Note: the PDK is modified. The flow below ran on IHP SG13G2 with a modified .lib file, in which the cells' delays, pin capacitances and power were randomly rescaled. The results are therefore not those of the original IHP SG13G2. The other PDK files (.lef, .gds, wire RC) are unchanged.

--- src/rtl/image_scaler_controller.sv ---
// Maps a screen pixel (x,y) onto a stored image that is upscaled by 2^SCALE_LOG2 and optionally mirrored.
// Latency: mem_addr one cycle after x/y are sampled; memRGB/in_image 2+MEM_LAT cycles after sampling.
// Backpressure: none on the pixel path; a new position request is held off (pos_ready low) until the pending one lands on a frame edge.
module image_scaler_controller #(
  parameter int IMG_W      = 160,
  parameter int IMG_H      = 120,
  parameter int SCALE_LOG2 = 2,
  parameter int PIX_W      = 8,
  parameter int ADDR_W     = 15,
  parameter int MEM_LAT    = 1,
  parameter logic [PIX_W-1:0] BG_COLOR = '0
) (
  input  logic              CLK_IN,
  input  logic              RST_IN,
  input  logic              FRAME_CLOCK,
  input  logic [9:0]        x,
  input  logic [9:0]        y,
  input  logic [9:0]        pos_x,
  input  logic [9:0]        pos_y,
  input  logic              pos_flip,
  input  logic              pos_valid,
  output logic              pos_ready,
  output logic [ADDR_W-1:0] mem_addr,
  input  logic [PIX_W-1:0]  mem_rdata,
  output logic [PIX_W-1:0]  memRGB,
  output logic              in_image
);

  // Scaled image extent on screen.
  localparam int unsigned W_LIM = IMG_W << SCALE_LOG2;
  localparam int unsigned H_LIM = IMG_H << SCALE_LOG2;

  typedef enum logic [1:0] {S_READY, S_PEND, S_RELEASE} req_state_t;

  req_state_t state, state_nxt;
  logic       frame_prev;
  logic       frame_edge;
  logic       accept;
  logic       apply;
  logic [9:0] pend_x, pend_y;
  logic       pend_flip;
  logic [9:0] org_x, org_y;
  logic       org_flip;

  logic signed [10:0] dx_c, dy_c;
  logic               inside_c;
  logic signed [10:0] s1_dx, s1_dy;
  logic               s1_inside;
  logic               s1_flip;
  logic [31:0]        row_c, col_c;
  logic [MEM_LAT:0]   inside_sr;

  assign frame_edge = FRAME_CLOCK & ~frame_prev;

  // Request handshake state register.
  always_ff @(posedge CLK_IN) begin
    if (RST_IN) state <= S_READY;
    else        state <= state_nxt;
  end

  // Next state: accept one request, hold it until a frame edge, then reopen one cycle later.
  always_comb begin
    state_nxt = state;
    pos_ready = 1'b0;
    accept    = 1'b0;
    apply     = 1'b0;
    case (state)
      S_READY: begin
        pos_ready = 1'b1;
        if (pos_valid) begin
          accept    = 1'b1;
          state_nxt = S_PEND;
        end
      end
      S_PEND: begin
        // Only a request captured in an earlier cycle can be applied here.
        if (frame_edge) begin
          apply     = 1'b1;
          state_nxt = S_RELEASE;
        end
      end
      S_RELEASE: state_nxt = S_READY;
      default:   state_nxt = S_READY;
    endcase
  end

  // Frame edge sampling, pending capture and frame-synchronous origin update.
  always_ff @(posedge CLK_IN) begin
    if (RST_IN) begin
      frame_prev <= 1'b0;
      pend_x     <= '0;
      pend_y     <= '0;
      pend_flip  <= 1'b0;
      org_x      <= '0;
      org_y      <= '0;
      org_flip   <= 1'b0;
    end else begin
      frame_prev <= FRAME_CLOCK;
      if (accept) begin
        pend_x    <= pos_x;
        pend_y    <= pos_y;
        pend_flip <= pos_flip;
      end
      if (apply) begin
        org_x    <= pend_x;
        org_y    <= pend_y;
        org_flip <= pend_flip;
      end
    end
  end

  // Stage 1 combinational: signed offsets from the origin and the inside test.
  always_comb begin
    dx_c     = $signed({1'b0, x}) - $signed({1'b0, org_x});
    dy_c     = $signed({1'b0, y}) - $signed({1'b0, org_y});
    inside_c = !dx_c[10] && ({21'd0, dx_c} < 32'(W_LIM)) &&
               !dy_c[10] && ({21'd0, dy_c} < 32'(H_LIM));
  end

  // Stage 2 combinational: downscale offsets to stored row/column, mirroring the column if flipped.
  always_comb begin
    row_c = {21'd0, s1_dy} >> SCALE_LOG2;
    col_c = {21'd0, s1_dx} >> SCALE_LOG2;
    if (s1_flip) col_c = 32'(IMG_W - 1) - col_c;
  end

  // Pixel pipeline: stage 1 regs, stage 2 address, inside delay matching memory latency, output select.
  always_ff @(posedge CLK_IN) begin
    if (RST_IN) begin
      s1_dx     <= '0;
      s1_dy     <= '0;
      s1_inside <= 1'b0;
      s1_flip   <= 1'b0;
      mem_addr  <= '0;
      inside_sr <= '0;
      memRGB    <= BG_COLOR;
      in_image  <= 1'b0;
    end else begin
      s1_dx     <= dx_c;
      s1_dy     <= dy_c;
      s1_inside <= inside_c;
      s1_flip   <= org_flip;
      mem_addr  <= s1_inside ? ADDR_W'(32'(IMG_W) * row_c + col_c) : '0;
      inside_sr <= {inside_sr[MEM_LAT-1:0], s1_inside};
      memRGB    <= inside_sr[MEM_LAT] ? mem_rdata : BG_COLOR;
      in_image  <= inside_sr[MEM_LAT];
    end
  end

endmodule

--- config.mk ---
export PLATFORM = ihp-sg13g2
export DESIGN_NAME = image_scaler_controller
export DESIGN_NICKNAME = d
export VERILOG_FILES = /design/src/rtl/image_scaler_controller.sv
export SDC_FILE = /design/constraint.sdc
export NUM_CORES = 1
export LEC_CHECK = 0
export CORE_MARGIN = 25
export CORE_UTILIZATION = 57
export DETAILED_ROUTE_END_ITERATION = 8
export DONT_BUFFER_PORTS = 1
export LIB_FILES = /design/modified/sg13g2_stdcell_typ_1p20V_25C.lib
export MAX_ROUTING_LAYER = Metal4
export PLACE_DENSITY = 0.8
export RECOVER_POWER = 50
export SYNTH_ARGS = -nofsm -noshare
export SYNTH_HDL_FRONTEND = slang
export SYNTH_SLANG_ARGS = --single-unit
--- constraint.sdc ---
create_clock -name CLK_IN -period 1.2 [get_ports CLK_IN]
set_input_delay 0.18 -clock CLK_IN [delete_from_list [all_inputs] [get_ports CLK_IN]]
set_output_delay 0.18 -clock CLK_IN [all_outputs]
set_load 0.005 [all_outputs]
--- ihp-sg13g2_excerpts/config.mk ---
# Excerpt of ihp-sg13g2/config.mk
# A value set with ?= is a default, which the design's own settings replace.
export DONT_USE_CELLS += \
sg13g2_lgcp_1 \
sg13g2_sighold \
sg13g2_slgcp_1 \
sg13g2_dfrbp_2
export IO_PLACER_V ?= Metal2
export IO_PLACER_H ?= Metal3
export MIN_ROUTING_LAYER    ?= Metal2
export MAX_ROUTING_LAYER    ?= Metal5
--- ihp-sg13g2_excerpts/tech.lef ---
# Excerpt of ihp-sg13g2/lef/sg13g2_tech.lef
LAYER Metal1
  TYPE ROUTING ;
  DIRECTION HORIZONTAL ;
  PITCH 0.42 ;
  WIDTH 0.16 ;
END Metal1
LAYER Metal2
  TYPE ROUTING ;
  DIRECTION VERTICAL ;
  PITCH 0.48 ;
  WIDTH 0.20 ;
END Metal2
LAYER Metal3
  TYPE ROUTING ;
  DIRECTION HORIZONTAL ;
  PITCH 0.42 ;
  WIDTH 0.20 ;
END Metal3
LAYER Metal4
  TYPE ROUTING ;
  DIRECTION VERTICAL ;
  PITCH 0.48 ;
  WIDTH 0.20 ;
END Metal4
LAYER Metal5
  TYPE ROUTING ;
  DIRECTION HORIZONTAL ;
  PITCH 0.42 ;
  WIDTH 0.20 ;
END Metal5
# Excerpt of ihp-sg13g2/lef/sg13g2_stdcell.lef
SITE CoreSite
  CLASS CORE ;
  SIZE 0.48 BY 3.78 ;
END CoreSite
--- ihp-sg13g2_excerpts/setRC.tcl ---
# Excerpt of ihp-sg13g2/setRC.tcl
# kohm/um and pF/um, for estimates until the routed wires are extracted.
set_layer_rc -layer Metal2 -resistance 2.53519E-03 -capacitance 1.69121E-04
set_layer_rc -layer Metal3 -resistance 1.54329E-03 -capacitance 1.82832E-04
set_layer_rc -layer Metal4 -resistance 6.31424E-04 -capacitance 1.66454E-04
set_layer_rc -layer Metal5 -resistance 6.84051E-04 -capacitance 8.57431E-05
set_wire_rc -signal -resistance 2.07259E-03 -capacitance 1.73072E-04
set_wire_rc -clock -resistance 2.48603E-03 -capacitance 1.44812E-04
--- ihp-sg13g2_excerpts/modified/cells.lib ---
/* modified .lib (not the original values) */
/* An excerpt, not the whole library; the values are the modified ones that the flow read. It holds,
   for a selection of cell families, the type with the most total area after synthesis (run 1). Some
   cells of the worst setup path after layout (run 1) are included. Delay tables are given for some
   arcs of that path, cut to the rows and columns near its slews and loads. Further tables are
   examples, with their first few index points only. Other cells, attributes and tables are omitted.
   */
/* /design/modified/sg13g2_stdcell_typ_1p20V_25C.lib (modified) */
library (sg13g2_stdcell_typ_1p20V_25C) {
  delay_model : table_lookup;
  capacitive_load_unit (1,pf);
  leakage_power_unit : "1pW";
  time_unit : "1ns";
  voltage_unit : "1V";
  nom_voltage : 1.2;
  power_lut_template (POWER_7x7ds1) {
    variable_1 : input_transition_time;
    variable_2 : total_output_net_capacitance;
  }
  lu_table_template (TIMING_DELAY_7x7ds1) {
    variable_1 : input_net_transition;
    variable_2 : total_output_net_capacitance;
  }
  power_lut_template (passive_POWER_7x1ds1) {
    variable_1 : input_transition_time;
  }
  cell (sg13g2_a21oi_1) {
    area : 9.072;
    cell_leakage_power : 163.702;
    pin (Y) {
      direction : "output";
      function : "!((A1*A2)+B1)";
      max_capacitance : 0.3;
      internal_power () {
        related_pin : "B1";
        rise_power (POWER_7x7ds1) {
          index_1 ("0.0186, 0.0966, 0.174");
          index_2 ("0.001, 0.0234");
          values ( \
            "0.00273393, 0.0032794", \
            "0.00266146, 0.00297601", \
            "0.0028492, 0.00288269" \
          );
        }
      }
    }
    pin (A1) {
      direction : "input";
      capacitance : 0.00201933;
    }
    pin (A2) {
      direction : "input";
      capacitance : 0.00204316;
    }
    pin (B1) {
      direction : "input";
      capacitance : 0.00192845;
    }
  }
  cell (sg13g2_a21oi_2) {
    area : 14.5152;
    pin (Y) {
      direction : "output";
      function : "!((A1*A2)+B1)";
      max_capacitance : 0.6;
      timing () {
        related_pin : "A2";
        timing_sense : negative_unate;
        timing_type : combinational;
        cell_rise (TIMING_DELAY_7x7ds1) {
          index_1 ("0.0186, 0.0966, 0.174");
          index_2 ("0.001, 0.0468");
          values ( \
            "0.0351868, 0.128149", \
            "0.0541985, 0.151011", \
            "0.0652292, 0.170217" \
          );
        }
      }
    }
    pin (A1) {
      direction : "input";
      capacitance : 0.00389474;
    }
    pin (A2) {
      direction : "input";
      capacitance : 0.00407379;
    }
    pin (B1) {
      direction : "input";
      capacitance : 0.00377887;
    }
  }
  cell (sg13g2_and2_1) {
    area : 9.072;
    cell_leakage_power : 165.132;
    pin (X) {
      direction : "output";
      function : "(A*B)";
      max_capacitance : 0.3;
      timing () {
        related_pin : "A";
        timing_sense : positive_unate;
        timing_type : combinational;
        cell_rise (TIMING_DELAY_7x7ds1) {
          index_1 ("0.0186, 0.0966");
          index_2 ("0.001, 0.0234");
          values ( \
            "0.0470712, 0.0959082", \
            "0.0699259, 0.119454" \
          );
        }
      }
    }
    pin (A) {
      direction : "input";
      capacitance : 0.00211032;
    }
    pin (B) {
      direction : "input";
      capacitance : 0.00210498;
    }
  }
  cell (sg13g2_buf_1) {
    area : 7.2576;
    cell_leakage_power : 127.968;
    pin (X) {
      direction : "output";
      function : "A";
      max_capacitance : 0.3;
      timing () {
        related_pin : "A";
        timing_sense : positive_unate;
        timing_type : combinational;
        cell_rise (TIMING_DELAY_7x7ds1) {
          index_1 ("0.0186, 0.0966");
          index_2 ("0.001, 0.0234, 0.039");
          values ( \
            "0.054671, 0.126847, 0.17478", \
            "0.0912717, 0.164151, 0.212163" \
          );
        }
      }
    }
    pin (A) {
      direction : "input";
      capacitance : 0.00228602;
    }
  }
  cell (sg13g2_dfrbpq_1) {
    area : 48.9888;
    cell_leakage_power : 704.512;
    pin (Q) {
      direction : "output";
      function : "IQ";
      max_capacitance : 0.3;
    }
    pin (CLK) {
      direction : "input";
      capacitance : 0.00224344;
      internal_power () {
        rise_power (passive_POWER_7x1ds1) {
          index_1 ("0.0186, 0.0966, 0.174");
          values ( \
            "0.0124829, 0.0120464, 0.0120762" \
          );
        }
      }
    }
    pin (D) {
      direction : "input";
      capacitance : 0.00114989;
    }
    pin (RESET_B) {
      direction : "input";
      capacitance : 0.00412019;
    }
    ff (IQ,IQN) {
      clear : "RESET_B'";
      clocked_on : "CLK";
      next_state : "D";
    }
  }
  cell (sg13g2_dfrbpq_2) {
    area : 50.8032;
    pin (Q) {
      direction : "output";
      function : "IQ";
      max_capacitance : 0.6;
      timing () {
        related_pin : "CLK";
        timing_sense : non_unate;
        timing_type : rising_edge;
        cell_rise (TIMING_DELAY_7x7ds1) {
          index_1 ("0.0186, 0.0966, 0.174");
          index_2 ("0.001, 0.0468, 0.078");
          values ( \
            "0.12226, 0.174649, 0.206447", \
            "0.14967, 0.202053, 0.233827", \
            "0.168422, 0.220793, 0.252537" \
          );
        }
      }
    }
    pin (CLK) {
      direction : "input";
      capacitance : 0.00225104;
    }
    pin (D) {
      direction : "input";
      capacitance : 0.00115286;
    }
    pin (RESET_B) {
      direction : "input";
      capacitance : 0.00415588;
    }
    ff (IQ,IQN) {
      clear : "RESET_B'";
      clocked_on : "CLK";
      next_state : "D";
    }
  }
  cell (sg13g2_inv_1) {
    area : 5.4432;
    cell_leakage_power : 85.6844;
    pin (Y) {
      direction : "output";
      function : "!(A)";
      max_capacitance : 0.3;
      timing () {
        related_pin : "A";
        timing_sense : negative_unate;
        timing_type : combinational;
        cell_rise (TIMING_DELAY_7x7ds1) {
          index_1 ("0.0186, 0.0966");
          index_2 ("0.001, 0.0234");
          values ( \
            "0.0150122, 0.0619747", \
            "0.0290784, 0.0929867" \
          );
        }
      }
    }
    pin (A) {
      direction : "input";
      capacitance : 0.00203589;
    }
  }
  cell (sg13g2_mux2_1) {
    area : 18.144;
    cell_leakage_power : 253.729;
    pin (X) {
      direction : "output";
      function : "(!S*A0)+(S*A1)";
      max_capacitance : 0.3;
      timing () {
        related_pin : "A0";
        timing_sense : positive_unate;
        timing_type : combinational;
        cell_rise (TIMING_DELAY_7x7ds1) {
          index_1 ("0.0186, 0.0966");
          index_2 ("0.001, 0.0234");
          values ( \
            "0.0839835, 0.159055", \
            "0.121735, 0.19716" \
          );
        }
      }
    }
    pin (A0) {
      direction : "input";
      capacitance : 0.00189077;
    }
    pin (A1) {
      direction : "input";
      capacitance : 0.00196153;
    }
    pin (S) {
      direction : "input";
      capacitance : 0.00343421;
    }
  }
  cell (sg13g2_nand2_1) {
    area : 7.2576;
    cell_leakage_power : 67.4338;
    pin (Y) {
      direction : "output";
      function : "!(A*B)";
      max_capacitance : 0.3;
      timing () {
        related_pin : "A";
        timing_sense : negative_unate;
        timing_type : combinational;
        cell_rise (TIMING_DELAY_7x7ds1) {
          index_1 ("0.0186, 0.0966");
          index_2 ("0.001, 0.0234");
          values ( \
            "0.0213549, 0.0816487", \
            "0.0410833, 0.121742" \
          );
        }
      }
      internal_power () {
        related_pin : "B";
        rise_power (POWER_7x7ds1) {
          index_1 ("0.0186, 0.0966");
          index_2 ("0.001, 0.0234, 0.039");
          values ( \
            "0.00251278, 0.00270283, 0.00267104", \
            "0.00231626, 0.00252747, 0.00253417" \
          );
        }
      }
    }
    pin (A) {
      direction : "input";
      capacitance : 0.00274163;
    }
    pin (B) {
      direction : "input";
      capacitance : 0.00282921;
    }
  }
  cell (sg13g2_nor2_1) {
    area : 7.2576;
    cell_leakage_power : 64.6803;
    pin (Y) {
      direction : "output";
      function : "!(A+B)";
      max_capacitance : 0.3;
      timing () {
        related_pin : "A";
        timing_sense : negative_unate;
        timing_type : combinational;
        cell_fall (TIMING_DELAY_7x7ds1) {
          index_1 ("0.0186, 0.0966");
          index_2 ("0.001, 0.0234");
          values ( \
            "0.0196147, 0.0597944", \
            "0.0401206, 0.0961327" \
          );
        }
      }
    }
    pin (A) {
      direction : "input";
      capacitance : 0.00243254;
    }
    pin (B) {
      direction : "input";
      capacitance : 0.00233525;
    }
  }
  cell (sg13g2_o21ai_1) {
    area : 9.072;
    cell_leakage_power : 148.169;
    pin (Y) {
      direction : "output";
      function : "!((A1+A2)*B1)";
      max_capacitance : 0.3;
      timing () {
        related_pin : "A2";
        timing_sense : negative_unate;
        timing_type : combinational;
        cell_fall (TIMING_DELAY_7x7ds1) {
          index_1 ("0.0186, 0.0966, 0.174");
          index_2 ("0.001, 0.0234");
          values ( \
            "0.0349969, 0.118969", \
            "0.0556834, 0.150179", \
            "0.0669915, 0.17591" \
          );
        }
      }
    }
    pin (A1) {
      direction : "input";
      capacitance : 0.00269724;
    }
    pin (A2) {
      direction : "input";
      capacitance : 0.00267248;
    }
    pin (B1) {
      direction : "input";
      capacitance : 0.0025677;
    }
  }
  cell (sg13g2_or2_1) {
    area : 9.072;
    cell_leakage_power : 116.044;
    pin (X) {
      direction : "output";
      function : "(A+B)";
      max_capacitance : 0.3;
    }
    pin (A) {
      direction : "input";
      capacitance : 0.00214781;
    }
    pin (B) {
      direction : "input";
      capacitance : 0.00199849;
    }
  }
  cell (sg13g2_or3_1) {
    area : 12.7008;
    pin (X) {
      direction : "output";
      function : "(A+B+C)";
      max_capacitance : 0.3;
      timing () {
        related_pin : "B";
        timing_sense : positive_unate;
        timing_type : combinational;
        cell_fall (TIMING_DELAY_7x7ds1) {
          index_1 ("0.0186, 0.0966, 0.174");
          index_2 ("0.001, 0.0234");
          values ( \
            "0.155009, 0.245744", \
            "0.189089, 0.280148", \
            "0.214374, 0.307347" \
          );
        }
      }
    }
    pin (A) {
      direction : "input";
      capacitance : 0.00225698;
    }
    pin (B) {
      direction : "input";
      capacitance : 0.00219904;
    }
    pin (C) {
      direction : "input";
      capacitance : 0.00209068;
    }
  }
  cell (sg13g2_tiehi) {
    area : 7.2576;
    cell_leakage_power : 85.3572;
    pin (L_HI) {
      direction : "output";
      function : "1";
    }
  }
  cell (sg13g2_xnor2_1) {
    area : 14.5152;
    cell_leakage_power : 208.401;
    pin (Y) {
      direction : "output";
      function : "!(A^B)";
      max_capacitance : 0.3;
      timing () {
        related_pin : "A";
        timing_sense : non_unate;
        timing_type : combinational;
        cell_rise (TIMING_DELAY_7x7ds1) {
          index_1 ("0.0186, 0.0966, 0.174");
          index_2 ("0.001, 0.0234");
          values ( \
            "0.0391652, 0.134219", \
            "0.0589952, 0.15738", \
            "0.071314, 0.177384" \
          );
        }
      }
    }
    pin (A) {
      direction : "input";
      capacitance : 0.00460987;
    }
    pin (B) {
      direction : "input";
      capacitance : 0.00417241;
    }
  }
}
The following results are with the modified .lib, not the original.
Cells and area after synthesis (run 1), for the excerpt's cell types
cells by type
  cell type         count  total area (um2)
  dfrbpq_1          91     4,458.0
  nand2_1           110    798.3
  a21oi_1           64     580.6
  xnor2_1           39     566.1
  nor2_1            59     428.2
  o21ai_1           32     290.3
  buf_1             22     159.7
  inv_1             25     136.1
  and2_1            13     117.9
  mux2_1            4      72.6
  or2_1             5      45.4
  a21oi_2           3      43.5
  or3_1             3      38.1
  tiehi             1      7.3
  other types (22)  125    1,500.2
  all cells         596    9,242.3

Worst setup path after layout (run 1), arc by arc
Extracted parasitics: loads include the wires, and delays are computed at the effective capacitance, not at the whole load.

launch
  kind = register to register
  clock arrival at the launching flip-flop = 0.3734 ns

arcs
  cell type  arc     edges       wire delay to the input (ns)  input slew (ns)  fanout  load (pF)  arc delay (ns)
  dfrbpq_2   CLK->Q  rise->rise  0.0000                        0.0392           3       0.0149     0.1453
  nor2b_2    B_N->Y  rise->rise  0.0000                        0.0317           2       0.0092     0.0851
  o21ai_1    A2->Y   rise->fall  0.0001                        0.0437           1       0.0053     0.0584
  a21oi_2    A2->Y   fall->rise  0.0000                        0.0457           3       0.0166     0.0737
  buf_1      A->X    rise->rise  0.0000                        0.0634           1       0.0033     0.0832
  nor2_1     A->Y    rise->fall  0.0000                        0.0277           2       0.0100     0.0388
  nand2_1    A->Y    fall->rise  0.0001                        0.0356           1       0.0092     0.0494
  a21oi_1    A2->Y   rise->fall  0.0002                        0.0527           1       0.0033     0.0458
  or3_1      B->X    fall->fall  0.0000                        0.0305           4       0.0179     0.2284
  or4_1      A->X    fall->fall  0.0003                        0.0970           2       0.0071     0.2860
  a21o_1     A1->X   fall->fall  0.0000                        0.0645           1       0.0064     0.0863
  a21oi_2    A1->Y   fall->rise  0.0001                        0.0254           1       0.0032     0.0355

end of the path
  arrival = 1.5903 ns
  data required time = 1.4862 ns
  path slack = -0.1042 ns

The following results are with the modified .lib, not the original.
==> metrics.txt, run 1 <==
Ys Warns 1; Routed WL per cell 21.2 um; Synth Cell Area 9240 um^2; Die Wd 177 um; P&R area growth vs syn 23.5%; TritonCTS clock tree done; # setup viols final 7; Core Util, Final 72.2%; Max IR drop VDD 16200 uV; number of diodes 0; grt ovf 0; fin nets 840; Worst EP arrival 1590 ps; DR iter-0 viols 272; PwrDens 635 nW/um^2; Root Buffer buf_4; Main synth FF type dfrbpq_1; Total Power 7.24 mW; routability cong. 0.671; # DRC 0; drt first pass iters 4; status finished with violations; cells after synthesis 596; Startpoint Class register; All-Layer GR Usage 9.97%; Worst-path clk slew 40 ps; WP data required 1490 ps; P_leak 478 nW; Yosys top cell by area dfrbpq_1; Die Y 177 um; slew of the pin with the lowest slew margin 332 ps; pin count of the biggest net entering global routing 65; clock buffer count from CTS 17; r2r startpoint s1_flip$_SDFF_PP0_; failing checks max-fanout violations, negative setup slack; row count 33; Non-Filler Instances 800; Via Count 4507; max-fanout violation count 1; die area 31400 um^2; final instance area 11400 um^2; initial antenna violation count 0; Hold Startpoint y[3]; Fin. Hold Viols 0; Fmax achieved 767 MHz; PnR worst setup slack -104 ps; Worst slew margin 86.8%; WL Metal3 6.52 mm; final worst-path cycle share 109%; tap cell count 0; max-cap viol count 0; Hold Path Class input port to register; share of the synthesized area in the top cell type 48.2%; fin. max-slew vios 0; post-synth cell types 36; first-pass GRT wire length 26.3 mm; Synth Register Bits 91; placed cell areas 9750 um^2; H-tree depth reported by CTS 4; DP Cell Count 687; critical path type register to register; Synth area leaders dfrbpq_1 48%, nand2_1 8.6%, a21oi_1 6.3%; dominant cell by count in the synthesized netlist nand2_1; Clock Latency Late Sink 380 ps; drt total wl 17.0 mm; setup tns final -484 ps; Post-Syn Area per Cell 15.5 um^2; synth cell count leaders 110 x nand2_1, 91 x dfrbpq_1, 64 x a21oi_1; core area 15800 um^2; dpl hpwl 11.4 mm; Worst Path Max Fanout 4; post-synthesis sequential area ratio 48.2%; min cycle time layout 1300 ps; pre-CTS setup slack -79.4 ps; Routed Metal4 length 1.01 mm; Setup Skew 4.25 ps; ANT nets after route 0; ratio of cells with drive above 1 in the final layout 6.00%; RSZ-0062 raised after global routing yes; # IOs 78; hold_ws 24.1 ps; crit end category register; crit path from s1_flip$_SDFF_PP0_; # port buffers 0; Initial Util 58.5%; vias in the first global route 4178; Metal2 wire length 9.47 mm; Clock Sinks 91; Clock Tree Buf Depth 2; Vias/cell 5.63
state kept, by name (all words and copies together) (netlist names):
| name | cells |
|---|---|
| mem_addr | 15 |
| org_x | 10 |
| org_y | 10 |
| pend_x | 10 |
| pend_y | 10 |
| s1_dx | 9 |
| s1_dy | 9 |
| memRGB | 8 |
| inside_sr | 2 |
| state | 2 |
| frame_prev | 1 |
| in_image | 1 |
| org_flip | 1 |
| pend_flip | 1 |
| s1_flip | 1 |
| s1_inside | 1 |
power by group:
part           internal [mW]  switching [mW]
sequential              4.77          0.0436
clock                   1.15           0.710
combinational          0.303           0.268
worst max-delay path: stages (launching register included):
cell	delay, ps
dfrbpq_2	150
nor2b_2	90
o21ai_1	60
a21oi_2	70
buf_1	80
nor2_1	40
nand2_1	50
a21oi_1	50
or3_1	230
or4_1	290
a21o_1	90
a21oi_2	40
routing by layer:
layer,vias to the layer above,share of wire (%),GRT usage (%)
Metal4,0,6.0,0.543
Metal3,170,38,9.32
Metal5,-,0,-
Metal1,2329,-,-
Metal2,2008,56,20.2
repair_timing:
item	4_1_cts	5_1_grt
setup buffers	5	8
gates resized for setup	3	11
setup endpoints to repair	6	10
pin swaps	10	18
endpoints found under the hold margin	74	2
hold buffers	57	2
path summary, 6_finish.rpt:
| path | to | slack, ps | cells past startpoint |
|---|---|---|---|
| max | mem_addr[14]$_SDFF_PP0_ | -100 | 11 |
| max reg2reg | mem_addr[14]$_SDFF_PP0_ | -100 | 11 |
| min | s1_dy[3]$_SDFF_PP0_ | 20 | 5 |
| min reg2reg | inside_sr[1]$_SDFF_PP0_ | 200 | 1 |
logic make-up after synthesis:
family	Yosys count	synth area share (%)
XOR/XNOR	52	8.17
AO/OA/AOI/OAI	118	12.4
multiplexers	4	0.785
buffers and inverters	58	5.97
other	1	0.0785
AND/OR/NAND/NOR	272	24.3
flip-flops	91	48.2
layout by cell type, fill, tap and decap left out, types with 13 or more instances in the layout:
cell type	count
inv_1	35
buf_1	55
xor2_1	13
dfrbpq_1	85
buf_8	17
xnor2_1	39
nor2b_1	23
nor2_1	58
dlygate4sd3_1	59
nand2_1	108
nand2b_1	17
a21oi_1	62
o21ai_1	32
tiehi	91
and2_1	13
cell type report:
class | count | area, um^2
clock buffers | 22 | 428
clock inverters | 10 | 54.4
fillers | 687 | 4390
inverters | 25 | 136
multi-input cells | 446 | 4270
flip-flops and latches | 91 | 4470
tie cells | 91 | 660
repair buffers | 115 | 1400
Note: power is estimated with default switching activity, not from simulation.
==> run 2: changes to the inputs <==
--- a/config.mk
+++ b/config.mk
@@ -5,13 +5,14 @@
 export SDC_FILE = /design/constraint.sdc
 export NUM_CORES = 1
 export LEC_CHECK = 0
+export ABC_AREA = 1
 export CORE_MARGIN = 25
-export CORE_UTILIZATION = 57
+export CORE_UTILIZATION = 25
 export DETAILED_ROUTE_END_ITERATION = 8
 export DONT_BUFFER_PORTS = 1
 export LIB_FILES = /design/modified/sg13g2_stdcell_typ_1p20V_25C.lib
 export MAX_ROUTING_LAYER = Metal4
-export PLACE_DENSITY = 0.8
+export PLACE_DENSITY = 0.42
 export RECOVER_POWER = 50
 export SYNTH_ARGS = -nofsm -noshare
 export SYNTH_HDL_FRONTEND = slang
The following results are with the modified .lib, not the original.
==> run 2 against run 1 <==
Net effect:
- the run ends with negative hold slack, max-fanout violations unresolved
- die area is 75% higher
- via count is 23% lower
- final cell count is 10% lower
- non-clock buffer count is 43 lower
- power is 23% higher
- routed wire length is 14% lower
- sequential power is 4% higher
- synthesized cell count is 7.6% lower
- setup slack better by 200 ps
- count of clock-buffer cells in the layout stayed put
- design area is 5.1% lower
- critical endpoint is now s1_dx[6]$_SDFF_PP0_
- largest cell class unchanged
==> metrics.txt, run 2 <==
Post-Syn Area per Cell 15.5 um^2 (about the same); tap cell count 0 (unchanged); row count 48 (was 33); failing checks negative hold slack, max-fanout violations (was max-fanout violations, negative setup slack); RSZ-0062 raised after global routing no (was yes); mux contribution to synthesized area 0% (was 0.785%); hold_ws -8.24 ps (was 24.1 ps); Fmax achieved 905 MHz (was 767 MHz); pin count of the biggest net entering global routing 44 (was 65); # setup viols final 0 (was 7); Routed WL per cell 20.4 um (was 21.2 um); Filler cells 2229 (was 687); drt first pass iters 4 (unchanged); Largest Register mem_addr (unchanged); PwrDens 822 nW/um^2 (was 635 nW/um^2); share of the synthesized area in the top cell type 52.2% (was 48.2%); # DRC 0 (unchanged); Root Buffer buf_8 (was buf_4); ratio of cells with drive above 1 in the final layout 8.37% (was 6.00%); Clock Tree Buf Depth 2 (unchanged); Worst EP arrival 1350 ps (was 1590 ps); max-cap viol count 0 (unchanged); Ys Warns 1 (unchanged); Clock Latency Late Sink 330 ps (was 380 ps); most frequent cells in the layout 140 x nor2_1, 91 x dfrbpq_1, 91 x tiehi (was 108 x nand2_1, 91 x tiehi, 85 x dfrbpq_1); cells after synthesis 551 (was 596); Die Y 235 um (was 177 um); WP data required 1450 ps (was 1490 ps); status finished with violations (unchanged); Initial Util 25.5% (was 58.5%); clock buffer count from CTS 17 (unchanged); Synth area leaders dfrbpq_1 52%, nor2_1 12%, nor3_1 6.8% (was dfrbpq_1 48%, nand2_1 8.6%, a21oi_1 6.3%); Setup Skew 4.02 ps (was 4.25 ps); main combinational cell family by area after synthesis simple AND/OR/NAND/NOR gates (unchanged); Main synth FF type dfrbpq_1 (unchanged); commonest non-fill, non-tap cell in the layout nor2_1 (was nand2_1); Vias/cell 4.87 (was 5.63); max incr delay on CP 400 ps (was 290 ps); Via Count 3492 (was 4507); slew of the pin with the lowest slew margin 213 ps (was 332 ps); drt total wl 14.6 mm (was 17.0 mm); Simple-Gate Fraction of Synth Area 30.8% (was 24.3%); DR iter-0 viols 70 (was 272); Die Wd 235 um (was 177 um); post-synthesis compound-gate area fraction 4.40% (was 12.4%); core area 33400 um^2 (was 15800 um^2); All-Layer GR Usage 5.10% (was 9.97%); routability cong. 0.629 (was 0.671); sequence of cells on the critical path inv_1 -> nand2_1 -> a21oi_2 -> and2_1 -> a21oi_2 -> nor2b_2 -> a21oi_2 -> a21oi_2 -> inv_1 -> a21oi_1 -> xnor2_1 -> nor2_1 -> dlygate4sd3_1 (was nor2b_2 -> o21ai_1 -> a21oi_2 -> buf_1 -> nor2_1 -> nand2_1 -> a21oi_1 -> or3_1 -> or4_1 -> a21o_1 -> a21oi_2); crit end category register (unchanged); P_leak 2110 nW (was 478 nW); Yosys top cell by area dfrbpq_1 (unchanged); # IOs 78 (unchanged); Clock Sinks 91 (unchanged); first-pass GRT wire length 22.8 mm (was 26.3 mm); ANT nets after route 0 (unchanged); post-synth cell types 24 (was 36); XOR/XNOR share of the synthesized area 7.65% (was 8.17%); Hold Path Class input port to register (unchanged); number of diodes 0 (unchanged); final worst-path cycle share 92.1% (was 109%); Worst slew margin 91.5% (was 86.8%); Worst-path clk slew 30 ps (was 40 ps); P&R area growth vs syn 26.8% (was 23.5%); DP Cell Count 637 (was 687); Synth Register Bits 91 (unchanged); critical path type register to register (unchanged); fin nets 767 (was 840); dominant cell by count in the synthesized netlist nor2_1 (was nand2_1); setup tns final 0 ps (was -484 ps); dpl hpwl 11.2 mm (was 11.4 mm); fin. max-slew vios 0 (unchanged); Worst Path Max Fanout 3 (was 4); crit path buf inv count 3 (was 1); Synth Cell Area 8540 um^2 (was 9240 um^2); vias in the first global route 3793 (was 4178); max-fanout violation count 1 (unchanged); post-synthesis sequential area ratio 52.2% (was 48.2%); slowest stage cell, crit path dlygate4sd3_1 (was or4_1); post-CTS setup buffer count 0 (was 5); Largest register FFs 15 (unchanged); die area 55100 um^2 (was 31400 um^2); Multi-input gate area 3660 um^2 (was 4270 um^2); crit-path most repeated cell a21oi_2 (unchanged); grt ovf 0 (unchanged); critical path's top delay family buffers and inverters (was simple AND/OR/NAND/NOR gates); H-tree depth reported by CTS 4 (unchanged); TritonCTS clock tree done (unchanged); Non-Filler Instances 717 (was 800); # port buffers 0 (unchanged); Startpoint Class register (unchanged); Fin. Hold Viols 5 (was 0); initial antenna violation count 0 (unchanged); Reg area 4460 um^2 (was 4470 um^2); synth cell count leaders 140 x nor2_1, 91 x dfrbpq_1, 64 x nor3_1 (was 110 x nand2_1, 91 x dfrbpq_1, 64 x a21oi_1); Max IR drop VDD 25700 uV (was 16200 uV); min cycle time layout 1110 ps (was 1300 ps)
==> run 2: cell count changes in the layout (fill, tap and decap cells not counted), sizes merged, moves of 8 or more <==
| cell | change |
|---|---|
| a21o | -8 |
| and2 | +10 |
| inv | +14 |
| xnor2 | -9 |
| nor2b | +12 |
| nor2 | +91 |
| dlygate4sd3 | -8 |
| nor3 | +54 |
| a21oi | -35 |
| nand2b | -13 |
| nand2 | -85 |
| o21ai | -31 |
| buf | -35 |
==> run 2: logic make-up after synthesis <==
kind of cell    Yosys count
xor+xnor                 45
flops                    91
simple gates            313
compound gates           34
buf+inv                  67
other cells               1
==> run 2: final timing paths <==
path | start | to | slack (ps) | cells after the start
setup / recovery | org_x[1]$_SDFFE_PP0P_ | s1_dx[6]$_SDFF_PP0_ | 90 | 13
hold / removal | RST_IN | s1_dx[9]$_SDFF_PP0_ | -8 | 2
setup reg to reg | org_x[1]$_SDFFE_PP0P_ | s1_dx[6]$_SDFF_PP0_ | 90 | 13
hold reg to reg | pend_flip$_SDFFE_PP0P_ | org_flip$_SDFFE_PP0P_ | 200 | 2
==> run 2: per-stage QoR <==
step | power [mW] | hold WS [ps] | utilization [%] | area (um^2) | worst slack [ps]
6_report | 8.91 | -8.24 | 32.4 | 10800 | 94.6
3_5_place_dp | 5.73 | 183 | 27.4 | 9150 | 152
5_1_grt | 9.27 | 2.13 | 32.4 | 10800 | 10.8
2_1_floorplan | 5.61 | 178 | - | 9190 | 302
4_1_cts | 9.02 | 4.87 | 32.2 | 10800 | 12.8
3_3_place_gp | 5.72 | 181 | 27.4 | 9150 | 170
==> run 2: cell type report <==
class	instances	share of cell area (%)
Sequential cell	91	41.2
Multi-Input combinational cell	392	33.8
Timing Repair Buffer	72	9.12
Clock buffer	22	7.26
Tie cell	91	6.10
Inverter	49	2.56
==> run 2: timing repair <==
action	CTS	global route
hold buffers	50	2
resized for setup	0	3
setup endpoints to repair	0	3
endpoints found under the hold margin	70	1
==> run 2: layer usage <==
metal / global-route usage, % / wire length (um) / vias to the layer above / share of wire [%]
Metal5: - / 0 / - / 0
Metal4: 0 / 51 / 0 / 0.35
Metal3: 6.14 / 6570 / 10 / 45
Metal2: 8.86 / 8000 / 1454 / 55
Metal1: - / - / 2028 / -
==> run 2: report_power, final <==
group / switching [mW] / internal, mW
logic: 0.372 / 0.472
clock network: 0.884 / 2.19
registers: 0.0713 / 4.91
==> run 3: changes to the inputs <==
==> constraint.sdc (replaced) <==
create_clock -name CLK_IN -period 1.2 [get_ports CLK_IN]
set_input_delay 0.12 -clock CLK_IN [delete_from_list [all_inputs] [get_ports CLK_IN]]
set_output_delay 0.12 -clock CLK_IN [all_outputs]
set_load 0.005 [all_outputs]
The following results are with the modified .lib, not the original.
==> run 3 against run 2 <==
Net effect:
- the flow finishes with violations (max-fanout violations)
- sequential cell count did not move
- non-clock buffer count grew 16
- via count grew 1.8%
- fmax is 2.0% lower
- critical path depth down 1
- global-route usage rose by 0.11 points
- worst hold slack improved by 27 ps
- routed wire length increased by 3.3%
==> metrics.txt, run 3 (synthesized netlist as in run 2, its figures left out) <==
Clock Latency Late Sink 330 ps (about the same); DR iter-0 viols 68 (was 70); Die Wd 235 um (unchanged); Largest register FFs 15 (unchanged); H-tree depth reported by CTS 4 (unchanged); Via Count 3554 (was 3492); Total Power 8.97 mW (was 8.91 mW); Worst-path clk slew 30 ps (about the same); grt ovf 0 (unchanged); WP data required 1440 ps (was 1450 ps); Routed WL per cell 20.6 um (was 20.4 um); max-fanout violation count 1 (unchanged); Fin. Hold Viols 0 (was 5); pre-CTS setup slack 173 ps (was 152 ps); Worst slew margin 92.3% (was 91.5%); # port buffers 0 (unchanged); initial antenna violation count 0 (unchanged); max-cap viol count 0 (unchanged); Metal2 wire length 8.17 mm (was 8.00 mm); ANT nets after route 0 (unchanged); final instance area 11100 um^2 (was 10800 um^2); P&R area growth vs syn 30.4% (was 26.8%); number of diodes 0 (unchanged); pin count of the biggest net entering global routing 36 (was 44); Max IR drop VDD 7230 uV (was 25700 uV); final worst-path cycle share 94.0% (was 92.1%); PnR worst setup slack 72.6 ps (was 94.6 ps); drt first pass iters 4 (unchanged); die area 55100 um^2 (unchanged); slew of the pin with the lowest slew margin 193 ps (was 213 ps); critical path type register to register (unchanged); placed cell areas 9150 um^2 (unchanged); Largest Register mem_addr (unchanged); WL Metal3 6.92 mm (was 6.57 mm); failing checks max-fanout violations (was negative hold slack, max-fanout violations); ratio of cells with drive above 1 in the final layout 9.28% (was 8.37%); dpl hpwl 11.2 mm (about the same); drt total wl 15.1 mm (was 14.6 mm); fin nets 783 (was 767); P_leak 2090 nW (was 2110 nW); Fmax achieved 887 MHz (was 905 MHz); PwrDens 806 nW/um^2 (was 822 nW/um^2); Worst Path Max Fanout 3 (unchanged); routability cong. 0.626 (was 0.629); flop2flop setup slack 70 ps (was 90 ps); hold_ws 19.1 ps (was -8.24 ps); All-Layer GR Usage 5.21% (was 5.10%); Clock Sinks 91 (unchanged); Worst EP arrival 1370 ps (was 1350 ps); crit path from org_x[0]$_SDFFE_PP0P_ (was org_x[1]$_SDFFE_PP0P_); Initial Util 25.5% (unchanged); # setup viols final 0 (unchanged); Clock Tree Buf Depth 2 (unchanged); Vias/cell 4.85 (was 4.87); setup tns final 0 ps (unchanged); Non-Filler Instances 733 (was 717); tap cell count 0 (unchanged); Root Buffer buf_8 (unchanged); Routed Metal4 length 10 um (was 51 um); first-pass GRT wire length 23.3 mm (was 22.8 mm); min cycle time layout 1130 ps (was 1110 ps); core area 33400 um^2 (unchanged); DP Cell Count 637 (unchanged); Core Util, Final 33.3% (was 32.4%); Hold Startpoint x[8] (was RST_IN); Setup Skew 2.71 ps (was 4.02 ps); # DRC 0 (unchanged); commonest non-fill, non-tap cell in the layout nor2_1 (unchanged); Die Y 235 um (unchanged); TritonCTS clock tree done (unchanged); most frequent cells in the layout 140 x nor2_1, 91 x tiehi, 90 x dfrbpq_1 (was 140 x nor2_1, 91 x dfrbpq_1, 91 x tiehi); # IOs 78 (unchanged); Hold Path Class input port to register (unchanged); RSZ-0062 raised after global routing no (unchanged); r2r startpoint org_x[0]$_SDFFE_PP0P_ (was org_x[1]$_SDFFE_PP0P_); status finished with violations (unchanged); Startpoint Class register (unchanged); fin. max-slew vios 0 (unchanged); clock buffer count from CTS 17 (unchanged); vias in the first global route 3830 (was 3793); row count 48 (unchanged); crit end category register (unchanged)
==> run 3: cell type report <==
cell class / count / area, um^2
Fill cell: 2210 / 22300
Sequential cell: 91 / 4460
Multi-Input combinational cell: 392 / 3680
Timing Repair Buffer: 88 / 1270
Clock buffer: 22 / 786
Tie cell: 91 / 660
Inverter: 49 / 279
==> run 3: worst paths after layout <==
check	to	cells after the start
min reg2reg	org_flip$_SDFFE_PP0P_	2
max reg2reg	s1_dx[5]$_SDFF_PP0_	12
max	s1_dx[5]$_SDFF_PP0_	12
min	s1_dx[8]$_SDFF_PP0_	4
==> run 3: timing repair <==
action | in CTS | in global routing
hold buffers | 66 | 0
gates resized for setup | 0 | 14
endpoints found under the setup margin | 0 | 11
setup buffers | 0 | 2
endpoints found under the hold margin | 74 | 0
==> run 3: critical path, cell delays in order, from the launching register on <==
cell and delay, ps:
dfrbpq_1 130, inv_1 20, nor2_1 50, a21oi_2 40, and2_1 60, a21oi_2 40
nor2b_2 30, a21oi_2 50, a21oi_2 50, buf_1 80, xnor2_1 60, nor2_1 40
dlygate4sd3_1 390
==> run 3: metal layers <==
metal	up-vias	track usage [%]	share of wire, %
Metal2	1490	8.92	54
Metal1	2060	-	-
Metal4	0	0	0.066
Metal5	-	-	0
Metal3	4	6.37	46
==> run 3: report_power, final <==
part,internal (mW),switching [mW]
registers,4.91,0.0710
clock network,2.19,0.897
logic,0.507,0.387
total,7.61,1.35
